<file path="config.mk">
export PLATFORM = ihp-sg13g2
export DESIGN_NAME = online_otf_converter
export DESIGN_NICKNAME = d
export VERILOG_FILES = /design/src/rtl/online_pkg.sv /design/src/rtl/online_otf_converter_otf_step.sv /design/src/rtl/online_otf_converter.sv
export SDC_FILE = /design/constraint.sdc
export NUM_CORES = 1
export LEC_CHECK = 0
export ABC_AREA = 0
export BUFFER_PORTS_ARGS = -buffer_cell sg13g2_buf_2
export CORE_UTILIZATION = 55
export CTS_BUF_LIST = sg13g2_buf_16
export CTS_CLUSTER_DIAMETER = 120
export DETAILED_ROUTE_END_ITERATION = 8
export PLACE_DENSITY_LB_ADDON = 0.15
export RECOVER_POWER = 100
export SLEW_MARGIN = 10
export SYNTH_ARGS = -nofsm -noshare
export SYNTH_HDL_FRONTEND = slang
export SYNTH_HIERARCHICAL = 1
export SYNTH_SLANG_ARGS = --single-unit
</file>
<file path="constraint.sdc">
create_clock -name clk -period 2.9 [get_ports clk]
set_clock_uncertainty 0.05 [all_clocks]
set_input_delay 0.29 -clock clk [delete_from_list [all_inputs] [get_ports clk]]
set_output_delay 0.29 -clock clk [all_outputs]
set_load 0.005 [all_outputs]
</file>
<file path="src/rtl/online_pkg.sv">
// rtl/online_pkg.sv - signed-digit encodings and converter state encoding shared by the online datapath
package online_pkg;

    // Radix-2 signed digit {p,n}; value = p - n. 2'b11 is a redundant zero.
    localparam logic [1:0] DIG_POS  = 2'b10;
    localparam logic [1:0] DIG_NEG  = 2'b01;
    localparam logic [1:0] DIG_ZERO = 2'b00;

    typedef enum logic {
        ACC  = 1'b0,
        HOLD = 1'b1
    } otf_state_t;

endpackage

</file>
<file path="src/rtl/online_otf_converter_otf_step.sv">
// rtl/online_otf_converter_otf_step.sv - one combinational Q/QM on-the-fly conversion step
//  W        : register width (>= 2)
//  q, qm    : current conversion pair, qm == q - 1
//  d        : signed digit {p,n}
//  q_next   : q after appending d (shift left, upper bit discarded)
//  qm_next  : q_next - 1
module otf_step
    import online_pkg::*;
#(
    parameter int W = 12
) (
    input  logic [W-1:0] q,
    input  logic [W-1:0] qm,
    input  logic [1:0]   d,
    output logic [W-1:0] q_next,
    output logic [W-1:0] qm_next
);

    always_comb begin
        q_next  = {q[W-2:0], 1'b0};
        qm_next = {qm[W-2:0], 1'b1};
        case (d)
            DIG_POS: begin
                q_next  = {q[W-2:0], 1'b1};
                qm_next = {q[W-2:0], 1'b0};
            end
            DIG_NEG: begin
                // Borrow taken from QM, so no carry propagation is ever needed.
                q_next  = {qm[W-2:0], 1'b1};
                qm_next = {qm[W-2:0], 1'b0};
            end
            default: begin
                // DIG_ZERO and the redundant 2'b11 both mean zero.
                q_next  = {q[W-2:0], 1'b0};
                qm_next = {qm[W-2:0], 1'b1};
            end
        endcase
    end

endmodule

</file>
<file path="src/rtl/online_otf_converter.sv">
// rtl/online_otf_converter.sv - MSD-first signed-digit stream to two's-complement word converter
//  NDIG       : digits per word; out_data is NDIG+1 bits
//  clk        : clock, rising edge
//  rst_n      : synchronous active-low reset
//  in_valid   : in_digit/in_sof valid
//  in_ready   : digit accepted this cycle when in_valid is also high
//  in_digit   : signed digit {p,n}
//  in_sof     : digit is the MSD of a new word (drops any partial word)
//  out_valid  : out_data holds a completed word
//  out_ready  : downstream consumes out_data
//  out_data   : sum d_i * 2^(NDIG-i), i = 1..NDIG
//  err        : only with OTF_DIGIT_CHECK_EN; sticky flag for 2'b11 digits or
//               in_sof arriving mid-word, cleared only by reset
module online_otf_converter
    import online_pkg::*;
#(
    parameter int NDIG = 11
) (
    input  logic          clk,
    input  logic          rst_n,
    input  logic          in_valid,
    output logic          in_ready,
    input  logic [1:0]    in_digit,
    input  logic          in_sof,
    output logic          out_valid,
    input  logic          out_ready,
    output logic [NDIG:0] out_data
`ifdef OTF_DIGIT_CHECK_EN
    ,
    output logic          err
`endif
);

    localparam int W  = NDIG + 1;
    localparam int CW = $clog2(NDIG + 1);
    localparam logic [CW-1:0] LAST_CNT = CW'(NDIG - 1);

    otf_state_t    state_r;
    otf_state_t    state_nxt;
    logic [CW-1:0] cnt_r;
    logic [W-1:0]  q_r;
    logic [W-1:0]  qm_r;

    logic          accept;
    logic [W-1:0]  base_q;
    logic [W-1:0]  base_qm;
    logic [CW-1:0] eff_cnt;
    logic          word_done;
    logic [W-1:0]  q_step;
    logic [W-1:0]  qm_step;

    assign accept = in_valid && in_ready;

    // A start-of-frame digit restarts conversion from the empty pair
    // regardless of how far the current word has progressed.
    assign base_q    = in_sof ? '0 : q_r;
    assign base_qm   = in_sof ? '1 : qm_r;
    assign eff_cnt   = in_sof ? '0 : cnt_r;
    assign word_done = accept && (eff_cnt == LAST_CNT);

    otf_step #(
        .W (W)
    ) u_step (
        .q       (base_q),
        .qm      (base_qm),
        .d       (in_digit),
        .q_next  (q_step),
        .qm_next (qm_step)
    );

    always_ff @(posedge clk) begin
        if (!rst_n) begin
            state_r <= ACC;
        end else begin
            state_r <= state_nxt;
        end
    end

    always_comb begin
        state_nxt = state_r;
        case (state_r)
            ACC:     if (word_done) state_nxt = HOLD;
            HOLD:    if (out_ready) state_nxt = ACC;
            default: state_nxt = ACC;
        endcase
    end

    always_comb begin
        in_ready  = 1'b0;
        out_valid = 1'b0;
        case (state_r)
            ACC:     in_ready  = 1'b1;
            HOLD:    out_valid = 1'b1;
            default: in_ready  = 1'b0;
        endcase
    end

    always_ff @(posedge clk) begin
        if (!rst_n) begin
            cnt_r    <= '0;
            q_r      <= '0;
            qm_r     <= '1;
            out_data <= '0;
        end else if (accept) begin
            if (word_done) begin
                out_data <= q_step;
                cnt_r    <= '0;
            end else begin
                q_r   <= q_step;
                qm_r  <= qm_step;
                cnt_r <= eff_cnt + CW'(1);
            end
        end else if (state_r == HOLD && out_ready) begin
            q_r  <= '0;
            qm_r <= '1;
        end
    end

`ifdef OTF_DIGIT_CHECK_EN
    always_ff @(posedge clk) begin
        if (!rst_n) begin
            err <= 1'b0;
        end else if (accept && ((in_digit == 2'b11) || (in_sof && cnt_r != '0))) begin
            err <= 1'b1;
        end
    end
`endif

endmodule

</file>
<file path="ihp-sg13g2_excerpts/config.mk">
# Some lines of ihp-sg13g2/config.mk
# A value set with ?= is a default, which the design's own settings replace.
export DONT_USE_CELLS += \
sg13g2_lgcp_1 \
sg13g2_sighold \
sg13g2_slgcp_1 \
sg13g2_dfrbp_2
export IO_PLACER_V ?= Metal2
export IO_PLACER_H ?= Metal3
export CORE_MARGIN ?= 17.5
export PLACE_DENSITY ?= 0.65
export MIN_ROUTING_LAYER    ?= Metal2
export MAX_ROUTING_LAYER    ?= Metal5
</file>
<file path="ihp-sg13g2_excerpts/tech.lef">
# Some lines of ihp-sg13g2/lef/sg13g2_tech.lef
LAYER Metal1
  TYPE ROUTING ;
  DIRECTION HORIZONTAL ;
  PITCH 0.42 ;
  WIDTH 0.16 ;
END Metal1
LAYER Metal2
  TYPE ROUTING ;
  DIRECTION VERTICAL ;
  PITCH 0.48 ;
  WIDTH 0.20 ;
END Metal2
LAYER Metal3
  TYPE ROUTING ;
  DIRECTION HORIZONTAL ;
  PITCH 0.42 ;
  WIDTH 0.20 ;
END Metal3
LAYER Metal4
  TYPE ROUTING ;
  DIRECTION VERTICAL ;
  PITCH 0.48 ;
  WIDTH 0.20 ;
END Metal4
LAYER Metal5
  TYPE ROUTING ;
  DIRECTION HORIZONTAL ;
  PITCH 0.42 ;
  WIDTH 0.20 ;
END Metal5
# Some lines of ihp-sg13g2/lef/sg13g2_stdcell.lef
SITE CoreSite
  CLASS CORE ;
  SIZE 0.48 BY 3.78 ;
END CoreSite
</file>
<file path="ihp-sg13g2_excerpts/setRC.tcl">
# Some lines of ihp-sg13g2/setRC.tcl
# kohm/um and pF/um, for estimates until the routed wires are extracted.
set_layer_rc -layer Metal2 -resistance 2.53519E-03 -capacitance 1.69121E-04
set_layer_rc -layer Metal3 -resistance 1.54329E-03 -capacitance 1.82832E-04
set_layer_rc -layer Metal4 -resistance 6.31424E-04 -capacitance 1.66454E-04
set_layer_rc -layer Metal5 -resistance 6.84051E-04 -capacitance 8.57431E-05
set_wire_rc -signal -resistance 2.07259E-03 -capacitance 1.73072E-04
set_wire_rc -clock -resistance 2.48603E-03 -capacitance 1.44812E-04
</file>
<file path="ihp-sg13g2_excerpts/cells.lib">
/* Excerpt of the cell library that the flow read, with its values unchanged. Cells: for some kinds
   of gate, the type with the most total area after synthesis of the first run. Some cells of the
   worst setup path after layout of the first run are included. Delay tables are given for some arcs
   of that path. Further tables are examples, with their first few index points only. Other cells,
   attributes and tables are omitted. */
/* ihp-sg13g2/lib/sg13g2_stdcell_typ_1p20V_25C.lib */
library (sg13g2_stdcell_typ_1p20V_25C) {
  delay_model : table_lookup;
  capacitive_load_unit (1,pf);
  leakage_power_unit : "1pW";
  time_unit : "1ns";
  voltage_unit : "1V";
  nom_temperature : 25;
  nom_voltage : 1.2;
  operating_conditions (sg13g2_stdcell_typ_1p20V_25C) {
    process : 1;
    temperature : 25;
    voltage : 1.2;
  }
  lu_table_template (TIMING_DELAY_7x7ds1) {
    variable_1 : input_net_transition;
    variable_2 : total_output_net_capacitance;
  }
  power_lut_template (passive_POWER_7x1ds1) {
    variable_1 : input_transition_time;
  }
  cell (sg13g2_a21oi_1) {
    area : 9.072;
    cell_leakage_power : 114.477;
    pin (Y) {
      direction : "output";
      function : "!((A1*A2)+B1)";
      max_capacitance : 0.3;
    }
    pin (A1) {
      direction : "input";
      capacitance : 0.00301392;
      rise_capacitance : 0.00298592;
      fall_capacitance : 0.00304192;
    }
    pin (A2) {
      direction : "input";
      capacitance : 0.00304949;
      rise_capacitance : 0.00309582;
      fall_capacitance : 0.00300316;
    }
    pin (B1) {
      direction : "input";
      capacitance : 0.00287829;
      rise_capacitance : 0.0029488;
      fall_capacitance : 0.00280779;
    }
  }
  cell (sg13g2_dfrbpq_1) {
    area : 48.9888;
    cell_leakage_power : 510.516;
    pin (Q) {
      direction : "output";
      function : "IQ";
      max_capacitance : 0.3;
    }
    pin (CLK) {
      direction : "input";
      capacitance : 0.00276968;
      rise_capacitance : 0.00296935;
      fall_capacitance : 0.00253673;
      internal_power () {
        rise_power (passive_POWER_7x1ds1) {
          index_1 ("0.0186, 0.0966");
          values ( \
            "0.0110468, 0.0106605" \
          );
        }
      }
    }
    pin (D) {
      direction : "input";
      capacitance : 0.00141962;
      rise_capacitance : 0.00140953;
      fall_capacitance : 0.00142972;
    }
    pin (RESET_B) {
      direction : "input";
      capacitance : 0.00508666;
      rise_capacitance : 0.00509659;
      fall_capacitance : 0.00507838;
    }
    ff (IQ,IQN) {
      clear : "RESET_B'";
      clocked_on : "CLK";
      next_state : "D";
    }
  }
  cell (sg13g2_mux2_1) {
    area : 18.144;
    cell_leakage_power : 246.339;
    pin (X) {
      direction : "output";
      function : "(!S*A0)+(S*A1)";
      max_capacitance : 0.3;
    }
    pin (A0) {
      direction : "input";
      capacitance : 0.00278055;
      rise_capacitance : 0.00282301;
      fall_capacitance : 0.00273808;
    }
    pin (A1) {
      direction : "input";
      capacitance : 0.00288461;
      rise_capacitance : 0.0029269;
      fall_capacitance : 0.00284232;
    }
    pin (S) {
      direction : "input";
      capacitance : 0.00505031;
      rise_capacitance : 0.00509659;
      fall_capacitance : 0.00500403;
    }
  }
  cell (sg13g2_nand2b_1) {
    area : 9.072;
    cell_leakage_power : 128.618;
    pin (Y) {
      direction : "output";
      function : "!(!A_N*B)";
      max_capacitance : 0.3;
      timing () {
        related_pin : "A_N";
        timing_sense : positive_unate;
        timing_type : combinational;
        cell_rise (TIMING_DELAY_7x7ds1) {
          index_1 ("0.0186, 0.0966, 0.174, 0.3294, 0.6408, 1.263, 2.5074");
          index_2 ("0.001, 0.0234, 0.039, 0.0648, 0.108, 0.18, 0.3");
          values ( \
            "0.0520899, 0.117563, 0.161084, 0.23316, 0.35317, 0.5536, 0.887144", \
            "0.0854411, 0.151485, 0.195193, 0.267197, 0.387421, 0.587662, 0.921631", \
            "0.106475, 0.173123, 0.216762, 0.288729, 0.409, 0.609352, 0.943071", \
            "0.136113, 0.205001, 0.248552, 0.320037, 0.440378, 0.640785, 0.97438", \
            "0.176159, 0.251246, 0.294552, 0.365985, 0.48575, 0.68581, 1.01954", \
            "0.230913, 0.318409, 0.361631, 0.432675, 0.552261, 0.75204, 1.08467", \
            "0.301708, 0.409804, 0.456663, 0.529058, 0.649462, 0.848381, 1.18183" \
          );
        }
      }
    }
    pin (A_N) {
      direction : "input";
      capacitance : 0.00224218;
      rise_capacitance : 0.0022721;
      fall_capacitance : 0.00221226;
    }
    pin (B) {
      direction : "input";
      capacitance : 0.00302537;
      rise_capacitance : 0.00314371;
      fall_capacitance : 0.00290704;
    }
  }
  cell (sg13g2_nor4_1) {
    area : 10.8864;
    pin (Y) {
      direction : "output";
      function : "!(A+B+C+D)";
      max_capacitance : 0.3;
      timing () {
        related_pin : "C";
        timing_sense : negative_unate;
        timing_type : combinational;
        cell_rise (TIMING_DELAY_7x7ds1) {
          index_1 ("0.0186, 0.0966, 0.174, 0.3294, 0.6408, 1.263, 2.5074");
          index_2 ("0.001, 0.0234, 0.039, 0.0648, 0.108, 0.18, 0.3");
          values ( \
            "0.0976314, 0.364548, 0.54786, 0.850522, 1.35733, 2.20188, 3.60953", \
            "0.121566, 0.390387, 0.574334, 0.877756, 1.38513, 2.22972, 3.63807", \
            "0.138547, 0.414868, 0.598958, 0.902999, 1.41077, 2.25563, 3.66303", \
            "0.163263, 0.464243, 0.65016, 0.954189, 1.46602, 2.3075, 3.71508", \
            "0.196513, 0.553397, 0.750414, 1.06015, 1.56927, 2.41505, 3.82401", \
            "0.248166, 0.692321, 0.918785, 1.25439, 1.78005, 2.62844, 4.03674", \
            "0.331906, 0.897811, 1.17703, 1.5711, 2.1554, 3.04668, 4.46944" \
          );
        }
      }
    }
    pin (A) {
      direction : "input";
      capacitance : 0.00298675;
      rise_capacitance : 0.0029524;
      fall_capacitance : 0.00302109;
    }
    pin (B) {
      direction : "input";
      capacitance : 0.003003;
      rise_capacitance : 0.00299387;
      fall_capacitance : 0.00301212;
    }
    pin (C) {
      direction : "input";
      capacitance : 0.00297233;
      rise_capacitance : 0.00298617;
      fall_capacitance : 0.00295848;
    }
    pin (D) {
      direction : "input";
      capacitance : 0.00283259;
      rise_capacitance : 0.00292446;
      fall_capacitance : 0.00274073;
    }
  }
  cell (sg13g2_o21ai_1) {
    area : 9.072;
    cell_leakage_power : 126.64;
    pin (Y) {
      direction : "output";
      function : "!((A1+A2)*B1)";
      max_capacitance : 0.3;
    }
    pin (A1) {
      direction : "input";
      capacitance : 0.00337155;
      rise_capacitance : 0.00346418;
      fall_capacitance : 0.00327892;
    }
    pin (A2) {
      direction : "input";
      capacitance : 0.0033406;
      rise_capacitance : 0.00352754;
      fall_capacitance : 0.00315366;
    }
    pin (B1) {
      direction : "input";
      capacitance : 0.00320963;
      rise_capacitance : 0.00329962;
      fall_capacitance : 0.00311964;
    }
  }
}
</file>
# --- Use of the excerpt's cells after synthesis of the first run ---
synth_cells_by_type:
  columns: ["lib_cell", "n", "area_um2"]
  rows:
  - ["dfrbpq_1", 41, 2008.5]
  - ["mux2_1", 19, 344.7]
  - ["a21oi_1", 20, 181.4]
  - ["o21ai_1", 19, 172.4]
  - ["nand2b_1", 15, 136.1]
  - ["types not in the excerpt (22)", 141, 1378.9]
  - ["total", 255, 4222.1]

# --- Cell delays on the worst setup path of the routed design of the first run ---
# With extracted wires. A load is pins plus wire; the timer also models wire resistance, so a delay can differ from the table's value at that load.
layout_launch:
  kind: "register to register"
  launch_clk_at_ns: 0.1615
layout_path_arcs:
  columns: ["lib_cell", "pins", "edge_in_out", "input_wire_delay_ns", "input_transition_ns", "load_cap_pF", "cell_delay_ns", "out_arrival_ns"]
  rows:
  - ["dfrbpq_1", "CLK->Q", "rise->fall", 0.0000, 0.0213, 0.0287, 0.2220, 0.3835]
  - ["nand3b_1", "A_N->Y", "fall->fall", 0.0004, 0.0936, 0.0226, 0.2392, 0.6231]
  - ["nor4_1", "C->Y", "fall->rise", 0.0003, 0.2078, 0.0264, 0.4602, 1.0836]
  - ["buf_1", "A->X", "rise->rise", 0.0004, 0.4828, 0.0298, 0.2430, 1.3270]
  - ["buf_1", "A->X", "rise->rise", 0.0003, 0.1299, 0.0430, 0.2128, 1.5401]
  - ["nand2b_1", "A_N->Y", "rise->rise", 0.0008, 0.1804, 0.0072, 0.1262, 1.6670]
  - ["a21oi_2", "A2->Y", "rise->fall", 0.0001, 0.0452, 0.0034, 0.0556, 1.7227]
layout_capture:
  t_arrival_ns: 1.7228
  required_ns: 2.8812
  setup_slack_ns: 1.1584

==> results of run 1 <==
[flip-flops by register name (all words and copies together) (netlist names)]
name	flops
out_data	12
qm_r	11
q_r	11
cnt_r	4
state_r	1
[per-stage QoR]
step,hold WS (ps),cells,total power (uW)
floorplan,214,282,805
global placement,225,306,821
detailed placement,228,306,822
CTS,234,316,1440
global route,252,316,1470
finish,235,316,1440
[power breakdown]
part | total (uW) | internal [uW] | switching (uW)
registers | 738 | 732 | 6.08
logic | 79.6 | 32.0 | 47.6
clock network | 618 | 451 | 168
[layer usage]
| metal | global-route usage (%) | part of all wire, % | vias to the layer above |
|---|---|---|---|
| Metal3 | 9.99 | 41 | 36 |
| Metal2 | 18.2 | 55 | 757 |
| Metal5 | 0 | 0 | - |
| Metal4 | 0 | 3.5 | 0 |
| Metal1 | - | - | 957 |
[cell type report]
type	count	area share [%]
clock buffer	9	8.48
clock inverter	1	0.113
inverter	6	0.679
multi-input combinational	180	38.7
sequential	39	39.7
tie	39	5.88
timing repair buffer	42	6.49
[worst max-delay path: stages, from the launching register on]
cell	delay (ps)
dfrbpq_1	220
nand3b_1	240
nor4_1	460
buf_1	240
buf_1	210
nand2b_1	130
a21oi_2	60
[path summary, 6_finish.rpt]
path | depth (start not counted) | slack (ps) | to | from
worst max-delay path | 6 | 1160 | out_data[8] | state_r
worst min-delay path | 2 | 240 | q_r[9] | q_r[9]
worst max register to register | 6 | 1160 | out_data[8] | state_r
worst min register to register | 2 | 240 | q_r[9] | q_r[9]
==> results.txt, run 1 <==
Commonest cells after routing, fill and taps aside: 39 x dfrbpq_1, 39 x tiehi, 38 x buf_1
Worst Hold Class: flop to flop
Pre-CTS setup slack: 1180 ps
Core area: 7070 um2
Post-Route WL: 6610 um
Largest net degree at the start of global routing: 9
DIE WIDTH: 121 um
Die Area: 14600 um2
Post-route ant nets: 0
First-pass GRT wire length: 11000 um
Setup TNS: 0 ps
Final Critical Period: 1740 ps
Initial antenna violation count: 0
Mapped Area: 4040 um2
Tapcell count: 0
Metal3 Wirelength: 2710 um
Max-fanout violation count: 0
CTS H-tree lvls: 3
WS Path Type: flop to flop
Crit path max fanout: 8
Max Fclk: 0.574 GHz
Antenna fix cells: 0
Row count: 22
Placed standard-cell area: 4450 um2
Final worst-path cycle share: 60.1%
Post-CTS Repair Setup Buffers: 0
Clock slew at reported path FFs: 20 ps
Remaining routing DRC violations: 0
WP data required: 2880 ps
Run status: finished, final reports clean
Worst path arrival time: 1720 ps
Num CTS Buffers: 9
Dpl hpwl: 5070 um
Clk Latency, worst-skew pair: 160 ps
Fin worst setup slack: 1160 ps
Synth Instances: 244
Final-report max-slew violation count: 0
Hold-fix buffers at CTS: 0
Post-layout util: 68.1%
Setup violations, final: 0
Clk sinks: 39
Synthesis-to-finish area growth: 19.2%
Sum of routed wire segments on Metal2: 3670 um
Static Leakage: 0.165 uW
Slew @ Worst Pin: 483 ps
Power Density: 298 nW/um2
Initial Utilization: 57.1%
Fin. Hold Viols: 0
Nets: 324
GP Congestion: 0.446
IO Pins: 21
Clock buffer depth: 2
Synth Warn #: 4
IR drop worst, VDD: 1.93 mV
1st-pass router iterations: 4
Cts repair resizes: 0
Avg WL per Cell: 20.9 um
Number of vias per cell: 5.54
DR iter-0 viols: 72
PortBufs: 20
Fill count: 365
Vias in the first global route: 1819
Die height: 121 um
CP endpoint kind: flop
RSZ-0062 raised after global routing: no
Share of cells above drive strength 1: 10.8%
GRT Total Usage: 6.81%
CTS tree: done
Avg Cell Area, Syn: 16.5 um2
Multi-input gate area: 1860 um2
Startpoint Class: flop
Root Buffer: buf_16
FF+latch area: 1910 um2
GRT overflow: 0
Slew Limit Headroom: 80.7%
Final instance area: 4810 um2
MaxCap Viol Count: 0
Routed Metal4 length: 230 um
Vias post-DR: 1750
(Power assumes the default switching activity.)
==> run 2: changes to the inputs <==
- clock period: 2.9 -> 1.79 ns (I/O delays scaled with it)
==> run 2 against run 1 <==
Highest routed layer unchanged; critical path depth unchanged; global-route usage barely moved; non-clock buffer count increased by 3.
==> results.txt, run 2 (same netlist as run 1, synthesis figures left out) <==
Run status: finished, final reports clean
GRT overflow: 0 (unchanged)
Initial Utilization: 57.1% (unchanged)
RSZ-0062 raised after global routing: no
Worst path bufs/invs: 2 (unchanged)
Max Fclk: 0.717 GHz (+25%)
PortBufs: 20 (unchanged)
Fin. Hold Viols: 0 (unchanged)
Cts repair resizes: 0 (unchanged)
WP data required: 1760 ps (-1120 ps)
Net Sw Power: 367 uW (+66%)
CP endpoint kind: flop
CTS H-tree lvls: 3 (unchanged)
Final worst-path cycle share: 78.0% (+18 points)
Max-fanout violation count: 0 (unchanged)
Regs by FF count: out_data (12), q_r (11), qm_r (11)
Synthesis-to-finish area growth: 20.3%
Post-Route WL: 6760 um (+2.2%)
Worst path arrival time: 1370 ps (-350 ps)
Vias in the first global route: 1776 (-2.4%)
Fin worst setup slack: 394 ps (-764 ps)
Final Critical Period: 1400 ps (-346 ps)
Clock Power Share: 43.3% (+0.2 points)
Internal cell power: 1970 uW (+62%)
CTS tree: done
GP Congestion: 0.446 (about the same)
Metal3 Wirelength: 2770 um (+2.2%)
Avg WL per Cell: 21.2 um (+1.3%)
Number of vias per cell: 5.54 (about the same)
Static Leakage: 0.164 uW (-0.79%)
Sum of routed wire segments on Metal2: 3820 um (+4.1%)
Dpl hpwl: 5270 um (+3.9%)
Power share of the combinational group: 5.6% (about the same)
Worst Hold Class: input port to flop
Top reg by flops: out_data
DIE WIDTH: 121 um (unchanged)
Die Area: 14600 um2 (unchanged)
1st-pass router iterations: 4 (unchanged)
Tot Pwr: 2340 uW (+63%)
Setup TNS: 0 ps (unchanged)
IR drop worst, VDD: 2.34 mV (+21%)
Clk Latency, worst-skew pair: 160 ps (about the same)
Post-route ant nets: 0 (unchanged)
Tapcell count: 0 (unchanged)
Vias post-DR: 1768 (+1.0%)
Nets: 327 (+0.93%)
Startpoint Class: flop
Final-report max-slew violation count: 0 (unchanged)
Root Buffer: buf_16
Setup violations, final: 0 (unchanged)
Number of flip-flops in the largest register: 12 (unchanged)
Most common cell on crit path: buf_1
MaxCap Viol Count: 0 (unchanged)
DR iter-0 viols: 79 (+9.7%)
Clock slew at reported path FFs: 20 ps (about the same)
Share of cells above drive strength 1: 12.2% (+1.5 points)
Slew @ Worst Pin: 314 ps (-168 ps)
Die height: 121 um (unchanged)
Crit path max fanout: 8 (unchanged)
WS Path Type: flop to flop
Routed Metal4 length: 165 um (-28%)
Power Density: 481 nW/um2 (+61%)
Commonest cells after routing, fill and taps aside: 39 x dfrbpq_1, 39 x tiehi, 39 x buf_1
Row count: 22 (unchanged)
Hold-fix buffers at CTS: 0 (unchanged)
Largest net degree at the start of global routing: 9 (unchanged)
Net Sw Frac: 15.7% (+0.29 points)
First-pass GRT wire length: 10900 um (-0.98%)
Post-CTS Repair Setup Buffers: 0 (unchanged)
Slowest cell on the critical path: o21ai_1
Flop pwr share: 51.2% (-0.2 points)
Slew Limit Headroom: 87.5% (+6.7 points)
GRT Total Usage: 6.82% (+0.014 points)
IO Pins: 21 (unchanged)
Remaining routing DRC violations: 0 (unchanged)
Critical path's largest stage delay: 290 ps (-170 ps)
Antenna fix cells: 0 (unchanged)
Core area: 7070 um2 (unchanged)
Pre-CTS setup slack: 425 ps (-755 ps)
Num CTS Buffers: 9 (unchanged)
Clk sinks: 39 (unchanged)
Initial antenna violation count: 0 (unchanged)
CP delay by family, top: compound AO/OA/AOI/OAI gates
Clock buffer depth: 2 (unchanged)
Cells along the critical path: nand3b_1 > o21ai_1 > buf_1 > buf_1 > nor3_1 > a21oi_1
## run 2: changes by cell type in the layout (fill, tap and decap cells not counted), sizes merged
cell and delta:
buf +3
## run 2: layout make-up
| class | count | area [um2] |
|---|---|---|
| fill | 358 | 2210 |
| sequential | 39 | 1910 |
| clock inverter | 1 | 5.44 |
| timing repair buffer | 45 | 337 |
| inverter | 6 | 32.7 |
| tie | 39 | 283 |
| multi-input combinational | 180 | 1880 |
| clock buffer | 9 | 408 |
## run 2: final timing paths
| check | startpoint | cells past startpoint | slack (ps) | endpoint |
|---|---|---|---|---|
| worst min-delay path | in_sof | 3 | 190 | cnt_r[0] |
| worst min register to register | q_r[10] | 2 | 230 | q_r[10] |
| worst max register to register | cnt_r[2] | 6 | 390 | qm_r[6] |
| worst max-delay path | cnt_r[2] | 6 | 390 | qm_r[6] |
## run 2: metal layers
metal / part of all wire (%) / global-route usage [%]
Metal5: 0 / 0
Metal4: 2.4 / 0
Metal3: 41 / 10.2
Metal2: 57 / 18.0
## run 2: per-stage QoR
stage	hold WS, ps	cells	utilization, %	instance area (um2)
final	189	319	68.7	4860
after global routing	199	319	68.7	4860
after CTS	180	319	69.3	4890
after detailed placement	229	309	63.4	4480
after global placement	230	309	63.4	4480
after floorplan	214	282	-	4310
## run 2: power by group through the flow
stage / Sequential (uW) / Clock [uW] / Combinational (uW)
after global placement: 1200 / 0 / 127
after CTS: 1200 / 1020 / 130
final: 1200 / 1010 / 130
after global routing: 1200 / 1060 / 145
after floorplan: 1200 / 0 / 103
after detailed placement: 1200 / 0 / 129
## run 2: worst register-to-register path, stage delays in order (launching register included)
cell and delay, ps:
dfrbpq_1 220, nand3b_1 170, o21ai_1 290, buf_1 200, buf_1 180, nor3_1 60, a21oi_1 90
==> run 3: changes to the inputs <==
- CORE_UTILIZATION: 55 -> 54
- clock period: 1.79 -> 1.2 ns (I/O delays scaled with it)
==> run 3 against run 2 <==
Sequential power up 49%; largest power group unchanged; non-clock buffer count increased by 19; fmax up 23%; final cell count grew 6.0%; clock power grew 50%; setup slack lost 330 ps; first-iteration DRC count rose by 14%; wire length up 3.9%; global-route usage up 0.32 points; die area increased by 1.3%.
==> results.txt, run 3 (same netlist as run 1, synthesis figures left out) <==
Antenna fix cells: 0 (unchanged)
CP endpoint kind: flop
Root Buffer: buf_16
Post-route ant nets: 0 (unchanged)
Final worst-path cycle share: 94.4% (+16 points)
PortBufs: 20 (unchanged)
Remaining routing DRC violations: 0 (unchanged)
WS Path Type: flop to flop
IR drop worst, VDD: 5.58 mV (+140%)
DIE WIDTH: 121 um (+0.65%)
Top reg by flops: out_data
WP data required: 1180 ps (-580 ps)
CTS tree: done
Worst Hold Class: input port to flop
Die height: 121 um (+0.65%)
Pre-CTS setup slack: 50.1 ps (-375 ps)
First-pass GRT wire length: 11400 um (+4.6%)
Clk sinks: 39 (unchanged)
GRT overflow: 0 (unchanged)
Clk Latency, worst-skew pair: 160 ps (about the same)
Number of vias per cell: 5.40 (-2.5%)
Initial Utilization: 56.5% (-0.64 points)
Slew @ Worst Pin: 279 ps (-35.5 ps)
Vias in the first global route: 1843 (+3.8%)
IO Pins: 21 (unchanged)
Metal2 Usage GRT: 19.8% (+1.8 points)
Max Fclk: 0.883 GHz (+23%)
Cells along the critical path: nand3b_1 > nor4_2 > buf_8 > buf_4 > nand2b_1 > a21oi_1
Core area: 7150 um2 (+1.1%)
Die Area: 14800 um2 (+1.3%)
Final Critical Period: 1130 ps (-263 ps)
CTS H-tree lvls: 3 (unchanged)
1st-pass router iterations: 4 (unchanged)
GP Congestion: 0.444 (-0.56%)
Worst r2r src: state_r
DR iter-0 viols: 90 (+14%)
Fill count: 352 (-1.7%)
Initial antenna violation count: 0 (unchanged)
Largest net degree at the start of global routing: 9 (unchanged)
Power Density: 691 nW/um2 (+44%)
Crit path max fanout: 8 (unchanged)
Startpoint Class: flop
Run status: finished, final reports clean
Hold Path Origin: out_ready
Num CTS Buffers: 9 (unchanged)
Fin. Hold Viols: 0 (unchanged)
Tapcell count: 0 (unchanged)
WHS: 160 ps (-29.8 ps)
Nets: 346 (+5.8%)
Metal3 Wirelength: 2610 um (-5.8%)
Share of cells above drive strength 1: 16.6% (+4.3 points)
Commonest cells after routing, fill and taps aside: 46 x buf_1, 39 x tiehi, 35 x dfrbpq_1
Fin worst setup slack: 67.5 ps (-327 ps)
Setup violations, final: 0 (unchanged)
Most common cell after layout, fill and taps aside: buf_1
Routed Metal4 length: 170 um (+3.0%)
Critical path's largest stage delay: 200 ps (-90 ps)
Regs by FF count: out_data (12), q_r (11), qm_r (11)
Number of flip-flops in the largest register: 12 (unchanged)
MaxCap Viol Count: 0 (unchanged)
FF+latch area: 1920 um2 (+0.38%)
Post-Route WL: 7030 um (+3.9%)
Sum of routed wire segments on Metal2: 4250 um (+11%)
Global routing's busiest layer: Metal2
Worst path arrival time: 1110 ps (-260 ps)
Multi-input gate area: 1880 um2 (+0.19%)
Slowest cell on the critical path: dfrbpq_2
Post-layout util: 71.1% (+2.4 points)
GRT Total Usage: 7.14% (+0.32 points)
Synthesis-to-finish area growth: 25.8%
Metal4 GRT Util: 0% (unchanged)
Static Leakage: 0.158 uW (-3.5%)
Final-report max-slew violation count: 0 (unchanged)
Grt Metal3 use: 9.95% (-0.27 points)
Dpl hpwl: 5300 um (+0.52%)
Max-fanout violation count: 0 (unchanged)
Slew Limit Headroom: 88.9% (+1.4 points)
Setup crit start: state_r
Vias post-DR: 1826 (+3.3%)
Hold-fix buffers at CTS: 0 (unchanged)
Clock slew at reported path FFs: 20 ps (about the same)
Avg WL per Cell: 20.8 um (-1.9%)
Row count: 22 (unchanged)
Clock buffer depth: 2 (unchanged)
==> run 3: changes by cell type in the layout (fill, tap and decap cells not counted) <==
cell      before  now
dfrbpq_1      39   35
buf_2          6   13
buf_8          0    3
dfrbpq_2       0    4
nand2_2        9   10
buf_4          0    2
nand2_1       16   15
buf_1         39   46
==> run 3: final timing paths <==
| check | to | slack (ps) | cells past startpoint |
|---|---|---|---|
| max | out_data[8] | 70 | 6 |
| min | state_r | 160 | 4 |
| max reg2reg | out_data[8] | 70 | 6 |
| min reg2reg | q_r[7] | 230 | 2 |
==> run 3: metrics by stage <==
step	cell area (um2)	cells	TNS, ps	power (uW)
3_3_place_gp	4620	320	0	2000
4_1_cts	5050	331	0	3520
3_5_place_dp	4620	320	0	2000
5_1_grt	5080	338	-2.52	3610
2_1_floorplan	4310	282	0	1940
6_report	5080	338	0	3510
==> run 3: final cells by class <==
| cell class | instances | share of cell area [%] |
|---|---|---|
| clock buffer | 9 | 8.04 |
| sequential | 39 | 37.7 |
| tie | 39 | 5.57 |
| clock inverter | 1 | 0.107 |
| multi-input combinational | 180 | 37.0 |
| inverter | 6 | 0.643 |
| timing repair buffer | 64 | 10.9 |
==> run 3: critical path, delay by kind of cell, from the launching register on <==
kind	cells	cell delay, ps
AND/OR/NAND/NOR	3	430
buffers and inverters	2	250
flip-flops	1	200
AO/OA/AOI/OAI	1	70
==> run 3: repair_timing <==
action | in CTS | in global routing
gates resized for setup | 0 | 6
endpoints found under the setup margin | 1 | 17
pin swaps | 0 | 5
hold endpoints to repair | 0 | 0
setup buffers | 1 | 7
cloned | 0 | 0
==> run 3: where the power goes <==
part	switching, uW	internal (uW)
Clock	422	1090
Sequential	15.3	1770
Combinational	119	94.3
Total	557	2950
==> run 3: routing by layer <==
layer   share of wire, %  vias up
Metal5                 0        -
Metal4               2.4        0
Metal3                37       34
Metal2                60      788
Metal1                 -     1004
